### config.mk
export PLATFORM = ihp-sg13g2
export DESIGN_NAME = pipeline_hazard_ctrl
export DESIGN_NICKNAME = d
export VERILOG_FILES = /design/src/rtl/pipeline_hazard_ctrl.sv
export SDC_FILE = /design/constraint.sdc
export NUM_CORES = 1
export LEC_CHECK = 0
export CORE_AREA = 20 20 112 115
export DETAILED_ROUTE_END_ITERATION = 16
export DIE_AREA = 0 0 132 135
export DONT_BUFFER_PORTS = 1
export SLEW_MARGIN = 20
export SYNTH_ARGS = -nofsm -noshare
export SYNTH_HDL_FRONTEND = slang
export SYNTH_SLANG_ARGS = --single-unit
### constraint.sdc
create_clock -name clk -period 2.9 [get_ports clk]
set_input_delay 0.58 -clock clk [delete_from_list [all_inputs] [get_ports clk]]
set_output_delay 0.58 -clock clk [all_outputs]
set_load 0.05 [all_outputs]
### src/rtl/pipeline_hazard_ctrl.sv
// pipeline_hazard_ctrl
//   Hazard control for a classic 5-stage MIPS-style pipeline. It detects
//   load-use hazards and stalls, flushes the front end on a taken branch
//   resolved in MEM, and selects ALU operand forwarding.
//
//   Build option HAZARD_FORWARD_EN:
//     defined   - EX/MEM and MEM/WB forwarding is enabled; only a load-use
//                 dependency stalls.
//     undefined - forwarding outputs are tied to 00. Any RAW dependency of the
//                 IF/ID instruction on an in-flight write (ID/EX, EX/MEM,
//                 MEM/WB) stalls until every one has drained.
//
//   Ports:
//     clk, reset          clock, asynchronous active-low reset
//     if_id_instr         instruction in IF/ID (rs/rt decoded here)
//     id_ex_*             ID/EX sources, destination, mem_read, reg_write
//     ex_mem_*, mem_wb_*  later-stage destinations and write enables
//     ex_mem_pcsrc        branch taken, resolved in MEM
//     pc_write, if_id_write, id_ex_bubble   stall controls
//     if_id_flush, id_ex_flush, ex_mem_flush branch flush controls
//     forward_a, forward_b  00 regfile, 01 MEM/WB, 10 EX/MEM
//     ctrl_state          00 RUN, 01 STALL, 10 FLUSH
//     stall_cnt, flush_cnt  saturating event counters
module pipeline_hazard_ctrl (
  input  logic        clk,
  input  logic        reset,
  input  logic [31:0] if_id_instr,
  input  logic [4:0]  id_ex_rs,
  input  logic [4:0]  id_ex_rt,
  input  logic [4:0]  id_ex_dest,
  input  logic        id_ex_mem_read,
  input  logic        id_ex_reg_write,
  input  logic [4:0]  ex_mem_dest,
  input  logic        ex_mem_reg_write,
  input  logic [4:0]  mem_wb_dest,
  input  logic        mem_wb_reg_write,
  input  logic        ex_mem_pcsrc,
  output logic        pc_write,
  output logic        if_id_write,
  output logic        id_ex_bubble,
  output logic        if_id_flush,
  output logic        id_ex_flush,
  output logic        ex_mem_flush,
  output logic [1:0]  forward_a,
  output logic [1:0]  forward_b,
  output logic [1:0]  ctrl_state,
  output logic [15:0] stall_cnt,
  output logic [15:0] flush_cnt
);

  typedef enum logic [1:0] {
    StRun   = 2'b00,
    StStall = 2'b01,
    StFlush = 2'b10
  } state_e;

  state_e      state_q, state_d;
  logic [15:0] stall_cnt_q, flush_cnt_q;

  // IF/ID decode: rt is only a source for R-type, beq and sw.
  logic [5:0] opcode;
  logic [4:0] rs, rt;
  logic       rt_src;

  assign opcode = if_id_instr[31:26];
  assign rs     = if_id_instr[25:21];
  assign rt     = if_id_instr[20:16];
  assign rt_src = (opcode == 6'h00) || (opcode == 6'h04) || (opcode == 6'h2B);

  // A zero destination never creates a dependency.
  logic dep_id_ex;
  assign dep_id_ex = (id_ex_dest != 5'd0) &&
                     ((id_ex_dest == rs) || (rt_src && (id_ex_dest == rt)));

  logic hazard;

`ifdef HAZARD_FORWARD_EN
  assign hazard = id_ex_mem_read && dep_id_ex;

  always_comb begin
    forward_a = 2'b00;
    if (reset) begin
      if (ex_mem_reg_write && (ex_mem_dest != 5'd0) && (ex_mem_dest == id_ex_rs)) begin
        forward_a = 2'b10;
      end else if (mem_wb_reg_write && (mem_wb_dest != 5'd0) && (mem_wb_dest == id_ex_rs)) begin
        forward_a = 2'b01;
      end
    end
  end

  always_comb begin
    forward_b = 2'b00;
    if (reset) begin
      if (ex_mem_reg_write && (ex_mem_dest != 5'd0) && (ex_mem_dest == id_ex_rt)) begin
        forward_b = 2'b10;
      end else if (mem_wb_reg_write && (mem_wb_dest != 5'd0) && (mem_wb_dest == id_ex_rt)) begin
        forward_b = 2'b01;
      end
    end
  end

  logic unused_sig;
  assign unused_sig = ^{if_id_instr[15:0], id_ex_reg_write};
`else
  logic dep_ex_mem, dep_mem_wb;
  assign dep_ex_mem = (ex_mem_dest != 5'd0) &&
                      ((ex_mem_dest == rs) || (rt_src && (ex_mem_dest == rt)));
  assign dep_mem_wb = (mem_wb_dest != 5'd0) &&
                      ((mem_wb_dest == rs) || (rt_src && (mem_wb_dest == rt)));

  // Without forwarding every in-flight write to a source must retire first.
  assign hazard = ((id_ex_mem_read || id_ex_reg_write) && dep_id_ex) ||
                  (ex_mem_reg_write && dep_ex_mem) ||
                  (mem_wb_reg_write && dep_mem_wb);

  assign forward_a = 2'b00;
  assign forward_b = 2'b00;

  logic unused_sig;
  assign unused_sig = ^{if_id_instr[15:0], id_ex_rs, id_ex_rt};
`endif

  // Next state and stall/flush controls. The reset gate keeps the pipeline
  // free-running while reset is held, whatever the inputs show.
  always_comb begin
    state_d      = StRun;
    pc_write     = 1'b1;
    if_id_write  = 1'b1;
    id_ex_bubble = 1'b0;
    if_id_flush  = 1'b0;
    id_ex_flush  = 1'b0;
    ex_mem_flush = 1'b0;
    if (reset) begin
      if (ex_mem_pcsrc) begin
        // Taken branch wins over any stall.
        if_id_flush  = 1'b1;
        id_ex_flush  = 1'b1;
        ex_mem_flush = 1'b1;
        state_d      = StFlush;
      end else begin
        case (state_q)
          StFlush: state_d = StRun;  // hazard masked for one cycle
          default: begin             // StRun, StStall and unreachable 2'b11
            if (hazard) begin
              pc_write     = 1'b0;
              if_id_write  = 1'b0;
              id_ex_bubble = 1'b1;
              state_d      = StStall;
            end
          end
        endcase
      end
    end
  end

  always_ff @(posedge clk or negedge reset) begin
    if (!reset) begin
      state_q     <= StRun;
      stall_cnt_q <= 16'd0;
      flush_cnt_q <= 16'd0;
    end else begin
      state_q <= state_d;
      if (id_ex_bubble && (stall_cnt_q != 16'hFFFF)) begin
        stall_cnt_q <= stall_cnt_q + 16'd1;
      end
      if (ex_mem_pcsrc && (flush_cnt_q != 16'hFFFF)) begin
        flush_cnt_q <= flush_cnt_q + 16'd1;
      end
    end
  end

  assign ctrl_state = state_q;
  assign stall_cnt  = stall_cnt_q;
  assign flush_cnt  = flush_cnt_q;

endmodule

Word-level counts from Yosys, hierarchy flattened
Cells that the tools add are included.
W data, S select, Z words.
- register bits: 34
- bits of input ports: 64
- output and inout bits: 44
- logic and storage cells: 53
- add/sub/neg operators: 2
- equality and inequality tests: 11
- mux-type cells: 14
- reduce and logical (&&, ||, !) cells: 23
- operators by type and width (cell ; number):
    $add A16 B1 Y16 const B ; 2
    $ne A16 B16 Y1 const B ; 2
    $eq A5 B5 Y1 ; 6
    $reduce_bool A5 Y1 ; 3
    $mux W1 ; 12
    $logic_and A1 B1 Y1 ; 11
    $logic_or A1 B1 Y1 ; 8
    $eq A6 B3 Y1 const B ; 1
    $eq A6 B6 Y1 const B ; 1
    $logic_not A6 Y1 ; 1
    $mux W2 ; 2
    $eq A2 B2 Y1 const B ; 1

Longest topological paths before layout
Gate-level depths: netlist of the first run.
- word-level depth: 14
- depth in mapped cells: 7
- gate-level depth less buffers: 6

Worst setup path before layout of the first run
No wires, ideal clock.
- path type: input -> output
- start point: input ex_mem_dest[0]
- end point: output id_ex_bubble
- arrival: 1.832 ns
- required time: 2.320 ns
- slack: 0.488 ns
- stages on the path: 6
- cell sequence: nor4_1 > a221oi_1 > a22oi_1 > a221oi_1 > nor2_1 > inv_1
- word-level cells in the longest chain between the ends: 11
- RTL lines (item ; line ; source):
    start, declared ; 33 ; input logic [4:0] ex_mem_dest,
    $eq A5 B5 Y1 ; 107 ; ((ex_mem_dest == rs) || (rt_src && (ex_mem_dest == rt)));
    $logic_and A1 B1 Y1 ; 107 ;
    $logic_or A1 B1 Y1 ; 107 ;
    $logic_and A1 B1 Y1 (*) ; 106 ; assign dep_ex_mem = (ex_mem_dest != 5'd0) &&
    $logic_and A1 B1 Y1 (*) ; 113 ; (ex_mem_reg_write && dep_ex_mem) ||
    $logic_or A1 B1 Y1 (*) ; 112 ; assign hazard = ((id_ex_mem_read || id_ex_reg_write) && dep_id_ex) ||
    $logic_or A1 B1 Y1 (*) ; 113 ;
    $mux W1 (*) ; 144 ; if (hazard) begin
    $mux W1 (*) ; 141 ; case (state_q)
    $mux W1 (*) ; 134 ; if (ex_mem_pcsrc) begin
    $mux W1 (*) ; 133 ; if (reset) begin
    end, declared ; 40 ; output logic id_ex_bubble,
Every way passes the cells marked *; elsewhere a longest branch is shown, timed or not.

Worst setup path in the final report of the first run
- start point: input ex_mem_dest[0]
- end point: output if_id_write
- word-level cells in the longest chain between the ends: 11
- RTL lines (item ; line ; source):
    $eq A5 B5 Y1 ; 107 ;
    $logic_and A1 B1 Y1 ; 107 ;
    $logic_or A1 B1 Y1 ; 107 ;
    $logic_and A1 B1 Y1 (*) ; 106 ;
    $logic_and A1 B1 Y1 (*) ; 113 ;
    $logic_or A1 B1 Y1 (*) ; 112 ;
    $logic_or A1 B1 Y1 (*) ; 113 ;
    $mux W1 (*) ; 144 ;
    $mux W1 (*) ; 141 ;
    $mux W1 (*) ; 134 ;
    $mux W1 (*) ; 133 ;
    end, declared ; 39 ; output logic if_id_write,
Marked as above.

==> results.md, run 1 <==
* Drt total wl at roughly 7000 um
* Die width at 132 um
* Core area at approximately 8300 um2
* Mux share of post-synthesis cell area at between 1 and 1.5%
* Slew margin rel. at 75.1%
* WL Metal2 at 3530 um
* Crit-path cells: nor4_1 -> a221oi_1 -> a22oi_1 -> a221oi_1 -> nor2_1 -> buf_1
* DR vias at 1,460
* Achievable frequency at 433 MHz
* Period utilisation layout at 79.7%
* Worst EP arrival at 1.73 ns
* Metal3 WL at 3380 um
* Full die area at 17,800 um2
* Critical path type: input pin to output pin
* Vias in the first global route at 1,520
* Critical Path Fanout Max at 3
* Worst skew pair latency at 0.22 ns
* Clock tree sinks at 34
* Total track usage at 5.61%
* Share of post-route cells with drive strength above 1 at between 7 and 8%
* Total setup buffers inserted after CTS at 0
* Layout Nets at 288
* Final GP Congestion at 0.659
* I/O Buffers at 0
* Ant diodes at 0
* DR vias/cell at 6.40
* Cell Area, Synth at 3710 um2
* Hold Crit Class: flop to flop
* DP Wirelength at 5740 um
* Cell taking the most area after synthesis: dfrbpq_1
* Final Hold Fails at 0
* Max-cap violations at 0
* Die H at 135 um
* Initial drt markers at between 70 and 80
* Endpoints failing setup at 0
* WL Metal4 at about 90 um
* FF+latch count, synth at 34
* Synth cell types at 30
* Mapped Cells at 215
* LEAKAGE at 292 nW
* Slowest-stage cell, CP: buf_1
* Area post-placement at 3670 um2
* Post-synthesis xor/xnor area fraction at 20.0%
* Outcome: completed
* Ports at roughly 110
* Mean Syn Cell Area at roughly 17 um2
* Clock slew seen by the registers of the worst setup and hold paths at 0.04 ns
* Sequential fraction of the synthesis area at 44.9%
* Rows at 24
* Finished Cell Area at 3840 um2
* H-tree depth at 3
* Post-route ant nets at 0
* RSZ-0062 raised after global routing: no
* Commonest cells in the netlist: 34 x dfrbpq_1, 34 x xnor2_1, 17 x xor2_1, 15 x o21ai_1
* Fin. max-slew vios at 0
* Power Dens Cells at approximately 300 nW/um2
* Max-fanout violation count at 0
* DR WL/cell at 30.7 um
* Worst setup EP type: output pin
* GRT overflow at 0
* DRC viols at 0
* Largest net degree at the start of global routing at 37
* P&R area growth vs syn at 3.47%
* Crit path top cell by count: a221oi_1
* Clk buf depth at 2
* Critical path's largest stage delay at 0.39 ns
* Simple-gate share of the synthesized area at 21.2%
* Fill count at between 500 and 600
* Worst VDD drop at 0.00186 V
* Hold slack at 0.443 ns
* CTS tree: built
* Pre-antenna DRT Iters at 4
* Clock Skew at 0.00385 ns
* Initial antenna violation count at 0
* Initial Utilization at about 45%
* Critical Path RT at 2.32 ns
* Hold buffer count at cts at 0
* Largest family of logic cells by synthesized area: simple AND/OR/NAND/NOR gates
* Compound-cell area share of the yosys netlist at under 10%
* Synth top area share at between 40% and 50%
* Top cells by area, synth: dfrbpq_1 45%, xnor2_1 13%, xor2_1 6.7%
* Top_reg_cell synth: dfrbpq_1
* Measured slew at the worst slew-check pin at 0.623 ns
* Root Buffer: buf_4
* YS warnings at 1
* Setup TNS at 0 ns
* Min Tclk post-route at 2.31 ns
* First-pass GRT wire length at 10,600 um
* Clock buffer count from CTS at 9
* Post-CTS Resized at 0
* Tap Count at 0
* Critical path launch point type: input pin
-- cells by family (layout without fill, tap and decap cells) --
kind of cell    after synthesis  after routing
simple gates                 78             78
xor+xnor                     51             51
mux                           3              3
other cells                   1              4
compound gates               29             29
buf+inv                      19             29
flops                        34             34
-- through the flow --
stage	total power, mW	std cells	setup slack, ns	utilization (%)
2_1_floorplan	0.907	218	0.488	-
3_3_place_gp	0.927	213	0.600	44.2
3_5_place_dp	0.931	213	0.577	44.2
4_1_cts	1.16	228	0.580	46.1
5_1_grt	1.19	228	0.508	46.1
6_report	1.15	228	0.590	46.1
-- cell type report --
class | instances | area (um2) | share of cell area [%]
multi-input combinational | 161 | 1890 | 49.3
clock buffer | 9 | 131 | 3.40
timing repair buffer | 5 | 38.1 | 0.993
tie | 4 | 29.0 | 0.757
sequential | 34 | 1670 | 43.4
clock inverter | 6 | 32.7 | 0.851
inverter | 9 | 49.0 | 1.28
-- worst max-delay path, delay by kind of cell --
family	cells	cell delay (ns)
compound gates	3	0.44
buf+inv	1	0.39
simple gates	2	0.31
-- state kept, by name, indices dropped and copies added (netlist names) --
name        flops
ctrl_state      2
flush_cnt      16
stall_cnt      16
-- power by group --
part	internal [mW]	total, mW	switching [mW]
logic	0.0474	0.0843	0.0368
registers	0.705	0.836	0.131
clock network	0.120	0.232	0.112
total	0.872	1.15	0.280
-- per-layer routing --
| metal | track usage [%] | vias to the layer above | share of wire [%] |
|---|---|---|---|
| Metal3 | 9.17 | 21 | 48 |
| Metal5 | 0 | - | 0 |
| Metal4 | 0 | 0 | 1.3 |
| Metal1 | - | 788 | - |
| Metal2 | 13.9 | 651 | 50 |
-- placed cells by master (no fill, tap or decap), drive strengths merged --
master  instances
nand2          14
and2           14
mux2            3
inv            15
nand2b          4
a21o            1
nor2b           2
and3            2
nor4            6
a22oi           3
or2             4
nand4           9
tielo           4
xnor2          34
dfrbpq         34
or3             1
nor3            3
nand3           7
buf            14
a21oi           4
xor2           17
o21ai          15
a221oi          6
and4            9
nor2            3
-- final timing paths --
path	depth (start not counted)	from	end	slack (ns)
min in group asynchronous	0	reset	flush_cnt[8]	0.46
worst min-delay path	1	flush_cnt[3]	flush_cnt[3]	0.44
worst max-delay path	6	ex_mem_dest[0]	if_id_write	0.59
worst min register to register	1	flush_cnt[3]	flush_cnt[3]	0.44
worst max register to register	7	ctrl_state[0]	stall_cnt[3]	1.15
max in group asynchronous	0	reset	stall_cnt[9]	2.42
No activity file was read; power rests on OpenSTA's default activity.
==> run 2: changes to the inputs <==
ABC_AREA = 1   (was unset)
CORE_AREA = 20 20 119 122   (was 20 20 112 115)
DIE_AREA = 0 0 139 142   (was 0 0 132 135)
clock period = 2 ns   (was 2.9 ns; I/O delays follow)
==> results.md, run 2 <==
* Outcome: completed
* R2r worst-path depth at 12 (+5)
* DP Wirelength at 6850 um (+19%)
* YS warnings at 1 (unchanged)
* Initial Utilization at 44.0% (-0.56 points)
* Tap Count at 0 (unchanged)
* Ant diodes at 0 (unchanged)
* Commonest cells in the netlist: 61 x nand2_1, 38 x nand3_1, 35 x inv_1, 34 x dfrbpq_1, 23 x nand2_2
* Clock Skew at 0.00332 ns (-0.000529 ns)
* Power share of the clock group at 20.5% (+0.3 points)
* Endpoints failing setup at 0 (unchanged)
* Total track usage at 5.97% (+0.36 points)
* H-tree depth at 3 (unchanged)
* Die width at 139 um (+5.3%)
* Layout Nets at 417 (+45%)
* Util after Layout at 47.8% (+1.7 points)
* Power Dens Cells at 361 nW/um2 (+20%)
* RSZ-0062 raised after global routing: no
* Most frequent cells in the layout: 61 x nand2_1, 41 x inv_1, 38 x nand3_1, 34 x dfrbpq_1, 33 x buf_1
* Rows at 26 (+8.3%)
* Initial antenna violation count at 0 (unchanged)
* Worst skew pair latency at 0.22 ns (about the same)
* Largest net degree at the start of global routing at 37 (unchanged)
* Clock slew seen by the registers of the worst setup and hold paths at 0.04 ns (about the same)
* Setup TNS at 0 ns (unchanged)
* Slew margin rel. at 86.8% (+12 points)
* LEAKAGE at 330 nW (+13%)
* GRT overflow at 0 (unchanged)
* Critical Path RT at 2.10 ns (-0.22 ns)
* Final GP Congestion at 0.601 (-8.7%)
* Die H at 142 um (+5.2%)
* Core area at 9670 um2 (+16%)
* Share of post-route cells with drive strength above 1 at 12.3% (+5.3 points)
* Power Internal at 1.25 mW (+44%)
* Worst R2R Start: stall_cnt[1]
* Max-fanout violation count at 0 (unchanged)
* Final Hold Fails at 0 (unchanged)
* I/O Buffers at 0 (unchanged)
* Measured slew at the worst slew-check pin at 0.332 ns (-0.291 ns)
* Clk buf depth at 2 (unchanged)
* Achievable frequency at 560 MHz
* Top_reg_cell synth: dfrbpq_1
* Synth top area share at 39.1% (-5.8 points)
* Drt total wl at 8700 um (+24%)
* Cell taking the most area after synthesis: dfrbpq_1
* Crit-path cells: nand2_2 -> nor3_2 -> nand4_1 -> buf_2 -> nor3_2 -> nand3_1 -> nor3_2 -> nand3_1 -> buf_1 -> buf_1 -> nand3_1 -> nand2_2
* Seq pwr share at 60.8% (-12 points)
* Fill count at 600 (+19%)
* Clock buffer count from CTS at 9 (unchanged)
* DR vias at 2,054 (+41%)
* Hold buffer count at cts at 0 (unchanged)
* Top cells by area, synth: dfrbpq_1 39%, nand2_1 10%, nand3_1 8.1%
* Vias in the first global route at 1,999 (+32%)
* Clock tree sinks at 34 (unchanged)
* Period utilisation layout at 89.2%
* Slowest-stage cell, CP: dfrbpq_1
* Hold Crit Class: input pin to asynchronous set/reset pin
* Crit path from: stall_cnt[1]
* Commonest non-fill, non-tap cell in the layout: nand2_1
* Worst EP arrival at 1.89 ns (+0.16 ns)
* Hold slack at 0.278 ns (-0.165 ns)
* Min Tclk post-route at 1.78 ns
* Worst VDD drop at 0.00278 V (+50%)
* Critical path type: flop to flop
* Worst R2R End: stall_cnt[4]
* Cell Area, Synth at 4260 um2 (+15%)
* Full die area at 19,700 um2 (+11%)
* Critical path's largest stage delay at 0.19 ns (-0.20 ns)
* Worst setup EP type: flop
* Net Sw Frac at 24.9% (+0.63 points)
* First-pass GRT wire length at 13,200 um (+24%)
* Critical Path Fanout Max at 8 (+5)
* Combinational Power Share at 18.7% (+11 points)
* Critical path launch point type: flop
* Most common cell in the netlist: nand2_1
* Root Buffer: buf_4
* Sequential fraction of the synthesis area at 39.1% (-5.8 points)
* Initial drt markers at 60 (-24%)
* DR WL/cell at 24.4 um (-21%)
* Ports at 108 (unchanged)
* DR vias/cell at 5.75 (-10%)
* FF+latch count, synth at 34 (unchanged)
* Post-route ant nets at 0 (unchanged)
* CTS tree: built
* DRC viols at 0 (unchanged)
* P&R area growth vs syn at 8.65%
* Mapped Cells at 314 (+46%)
* Synth cell types at 23 (-23%)
* Max-cap violations at 0 (unchanged)
* Mean Syn Cell Area at 13.6 um2 (-21%)
* Fin. max-slew vios at 0 (unchanged)
* R2r setup slk at 0.22 ns (-0.93 ns)
* Switch Pwr at 0.416 mW (+49%)
* Pre-antenna DRT Iters at 4 (unchanged)
[run 2: stage by stage]
stage	setup WS, ns	instances	total power, mW	cell area [um2]
CTS	0.0441	348	1.68	4550
finish	0.215	357	1.67	4630
global placement	0.133	333	1.33	4380
floorplan	0.0996	317	1.28	4280
global route	0.00916	357	1.73	4630
detailed placement	0.0566	333	1.34	4380
[run 2: layout make-up]
type / count / area, um2 / share of cell area (%)
multi-input cells: 230 / 2270 / 49.0
flip-flops and latches: 34 / 1670 / 36.0
repair buffers: 39 / 310 / 6.71
inverters: 35 / 191 / 4.12
clock buffers: 9 / 131 / 2.82
clock inverters: 6 / 32.7 / 0.706
tie cells: 4 / 29.0 / 0.627
[run 2: worst max-delay path by stage]
stage | endpoint | slack, ns | cells past startpoint
after floorplan | pc_write | 0.1 | 11
after global placement | flush_cnt[8] | 0.13 | 11
after detailed placement | flush_cnt[8] | 0.06 | 11
after CTS | flush_cnt[8] | 0.04 | 11
after global routing | stall_cnt[6] | 0.009 | 12
final | stall_cnt[4] | 0.22 | 12
[run 2: power by group through the flow]
stage               registers (mW)  logic, mW  clock network (mW)
floorplan                     1.14      0.133                   0
global placement              1.02      0.308                   0
CTS                           1.01      0.315               0.351
global route                  1.02      0.336               0.381
detailed placement            1.02      0.313                   0
finish                        1.01      0.312               0.343
[run 2: worst max-delay path, delay by kind of cell, from the launching register on]
| kind | cells | cell delay (ns) |
|---|---|---|
| buf+inv | 3 | 0.44 |
| flops | 1 | 0.19 |
| simple gates | 9 | 1.03 |
[run 2: layer usage]
metal   global-route usage [%]  routed length [um]  vias to the layer above
Metal3                    9.83                4200                       39
Metal1                       -                   -                     1109
Metal4                       0                 165                        0
Metal5                       0                   0                        -
Metal2                    14.7                4330                      906
[run 2: logic make-up (layout without fill, tap and decap cells)]
| kind of cell | count (synthesis) | after routing | synth area share (%) |
|---|---|---|---|
| simple gates | 175 | 175 | 36.7 |
| flops | 34 | 34 | 39.1 |
| compound gates | 18 | 18 | 3.92 |
| buf+inv | 49 | 89 | 7.46 |
| xor+xnor | 37 | 37 | 12.6 |
| other cells | 1 | 4 | 0.170 |
[run 2: what timing repair did]
| action | in CTS | in global routing |
|---|---|---|
| setup buffers | 0 | 9 |
| setup endpoints to repair | 0 | 22 |
| gates resized for setup | 0 | 0 |
==> run 3: changes to the inputs <==
ABC_AREA = unset   (was 1)
CAP_MARGIN = 20   (was unset)
CORE_AREA = 20 20 118 121   (was 20 20 119 122)
DIE_AREA = 0 0 138 141   (was 0 0 139 142)
==> results.md, run 3 (synthesized netlist as in run 1, its figures left out) <==
* Metal3 WL at 3580 um (-15%)
* CP bufs+invs at 1 (-2)
* DR vias/cell at 6.38 (+11%)
* Initial antenna violation count at 0 (unchanged)
* Min Tclk post-route at 1.79 ns (+0.00674 ns)
* Final Hold Fails at 0 (unchanged)
* Slowest-stage cell, CP: buf_2
* Critical path launch point type: input pin
* Final GP Congestion at 0.639 (+6.3%)
* Power Dens Cells at 427 nW/um2 (+18%)
* Outcome: completed
* Power share of the clock group at 19.7% (-0.8 points)
* Achievable frequency at 558 MHz (-0.38%)
* Largest net degree at the start of global routing at 37 (unchanged)
* Measured slew at the worst slew-check pin at 0.489 ns (+0.157 ns)
* Fill count at 595 (-0.83%)
* Clock tree sinks at 34 (unchanged)
* H-tree depth at 3 (unchanged)
* Die H at 141 um (-0.70%)
* Clock buffer count from CTS at 9 (unchanged)
* WL Metal4 at 77 um (-53%)
* Pre-antenna DRT Iters at 4 (unchanged)
* Fin. max-slew vios at 0 (unchanged)
* DP Wirelength at 6130 um (-11%)
* Combinational Power Share at 15.9% (-2.8 points)
* Net Sw Frac at 24.4% (-0.55 points)
* Max-cap violations at 0 (unchanged)
* Drt total wl at 7470 um (-14%)
* RSZ-0062 raised after global routing: no
* Critical Path Fanout Max at 3 (-5)
* Tap Count at 0 (unchanged)
* Overall power at 1.69 mW (+1.5%)
* LEAKAGE at 365 nW (+11%)
* Critical Path RT at 1.60 ns (-0.50 ns)
* Worst skew pair latency at 0.22 ns (about the same)
* Slew margin rel. at 80.5% (-6.3 points)
* Initial drt markers at 51 (-15%)
* Worst VDD drop at 0.00342 V (+23%)
* Worst EP arrival at 1.39 ns (-0.50 ns)
* CP delay by family, top: compound AO/OA/AOI/OAI gates
* Full die area at 19,500 um2 (-1.4%)
* DR vias at 1,563 (-24%)
* Vias in the first global route at 1,575 (-21%)
* Period utilisation layout at 89.6% (+0.34 points)
* Crit-path cells: nor4_1 -> a221oi_1 -> a22oi_1 -> a21oi_1 -> nor2_2 -> buf_2
* Layout Nets at 305 (-27%)
* Root Buffer: buf_4
* Max-fanout violation count at 0 (unchanged)
* I/O Buffers at 0 (unchanged)
* Hold Crit Class: input pin to asynchronous set/reset pin
* P&R area growth vs syn at 7.05%
* Switch Pwr at 0.413 mW (-0.77%)
* Max layer used: Metal4
* Hold buffer count at cts at 0 (unchanged)
* Total track usage at 5.34% (-0.63 points)
* Power Internal at 1.28 mW (+2.2%)
* Critical path's largest stage delay at 0.23 ns (+0.04 ns)
* Post-route ant nets at 0 (unchanged)
* Endpoints failing setup at 0 (unchanged)
* Clock slew seen by the registers of the worst setup and hold paths at 0.04 ns (about the same)
* Clock Skew at 0.00355 ns (+0.000228 ns)
* Clk buf depth at 2 (unchanged)
* GRT overflow at 0 (unchanged)
* Worst setup EP type: output pin
* WL Metal2 at 3810 um (-12%)
* Post-CTS Resized at 0 (unchanged)
* Share of post-route cells with drive strength above 1 at 8.16% (-4.2 points)
* DRC viols at 0 (unchanged)
* Total setup buffers inserted after CTS at 0 (unchanged)
* Setup TNS at 0 ns (unchanged)
* Ports at 108 (unchanged)
* Critical path type: input pin to output pin
* Die width at 138 um (-0.72%)
* Core area at 9580 um2 (-0.98%)
* Most frequent cells in the layout: 34 x xnor2_1, 34 x dfrbpq_1, 18 x buf_1, 17 x xor2_1
* Rows at 26 (unchanged)
* Seq pwr share at 64.4% (+3.6 points)
* DR WL/cell at 30.5 um (+25%)
* Initial Utilization at 38.7% (-5.3 points)
* CTS tree: built
* Ant diodes at 0 (unchanged)
* First-pass GRT wire length at 11,200 um (-15%)
-- run 3: changes by cell type in the layout (fill, tap and decap cells not counted), sizes merged, moves of 6 or more --
cell,delta
nor2b,-12
nand2,-70
o21ai,+10
a21oi,-7
xnor2,+14
nor3,-13
nor2,-8
nand3,-31
and2,+14
buf,-17
inv,-26
and4,+9
a221oi,+6
-- run 3: stage by stage --
step                      area [um2]  utilization [%]  setup WS (ns)  hold slack [ns]  cells
final                           3970             41.5          0.209            0.276    245
after global routing            3970             41.5         0.0762            0.267    245
after CTS                       3970             41.5          0.184            0.276    245
after detailed placement        3810             39.7          0.196            0.411    230
after global placement          3810             39.7          0.180            0.405    230
after floorplan                 3730                -          0.174            0.416    218
-- run 3: power by group through the flow --
| stage | Clock, mW | Combinational, mW | Sequential (mW) |
|---|---|---|---|
| 6_report | 0.334 | 0.269 | 1.09 |
| 5_1_grt | 0.369 | 0.288 | 1.10 |
| 4_1_cts | 0.345 | 0.271 | 1.09 |
| 3_5_place_dp | 0 | 0.271 | 1.10 |
| 3_3_place_gp | 0 | 0.266 | 1.10 |
| 2_1_floorplan | 0 | 0.112 | 1.20 |
-- run 3: area by class of cell --
type                            instances  area, um2  share of cell area, %
Multi-Input combinational cell        161       1900                   47.8
Sequential cell                        34       1670                   42.0
Timing Repair Buffer                   22        167                   4.20
Clock buffer                            9        131                   3.29
Inverter                                9       49.0                   1.23
Clock inverter                          6       32.7                  0.823
Tie cell                                4       29.0                  0.731
-- run 3: routing by layer --
metal | vias to the layer above | global-route usage [%]
Metal1 | 826 | -
Metal2 | 717 | 13.3
Metal3 | 20 | 8.68
Metal4 | 0 | 0
Metal5 | - | 0
-- run 3: worst paths after layout --
| check | slack, ns | start | cells after the start | endpoint |
|---|---|---|---|---|
| max | 0.21 | ex_mem_dest[0] | 6 | if_id_write |
| min | 0.28 | reset | 0 | flush_cnt[10] |
| min reg2reg | 0.42 | flush_cnt[7] | 3 | flush_cnt[11] |
| min in group clk | 0.29 | ex_mem_pcsrc | 2 | flush_cnt[15] |
| max in group asynchronous | 1.69 | reset | 0 | stall_cnt[10] |
| max reg2reg | 0.42 | stall_cnt[5] | 7 | stall_cnt[9] |
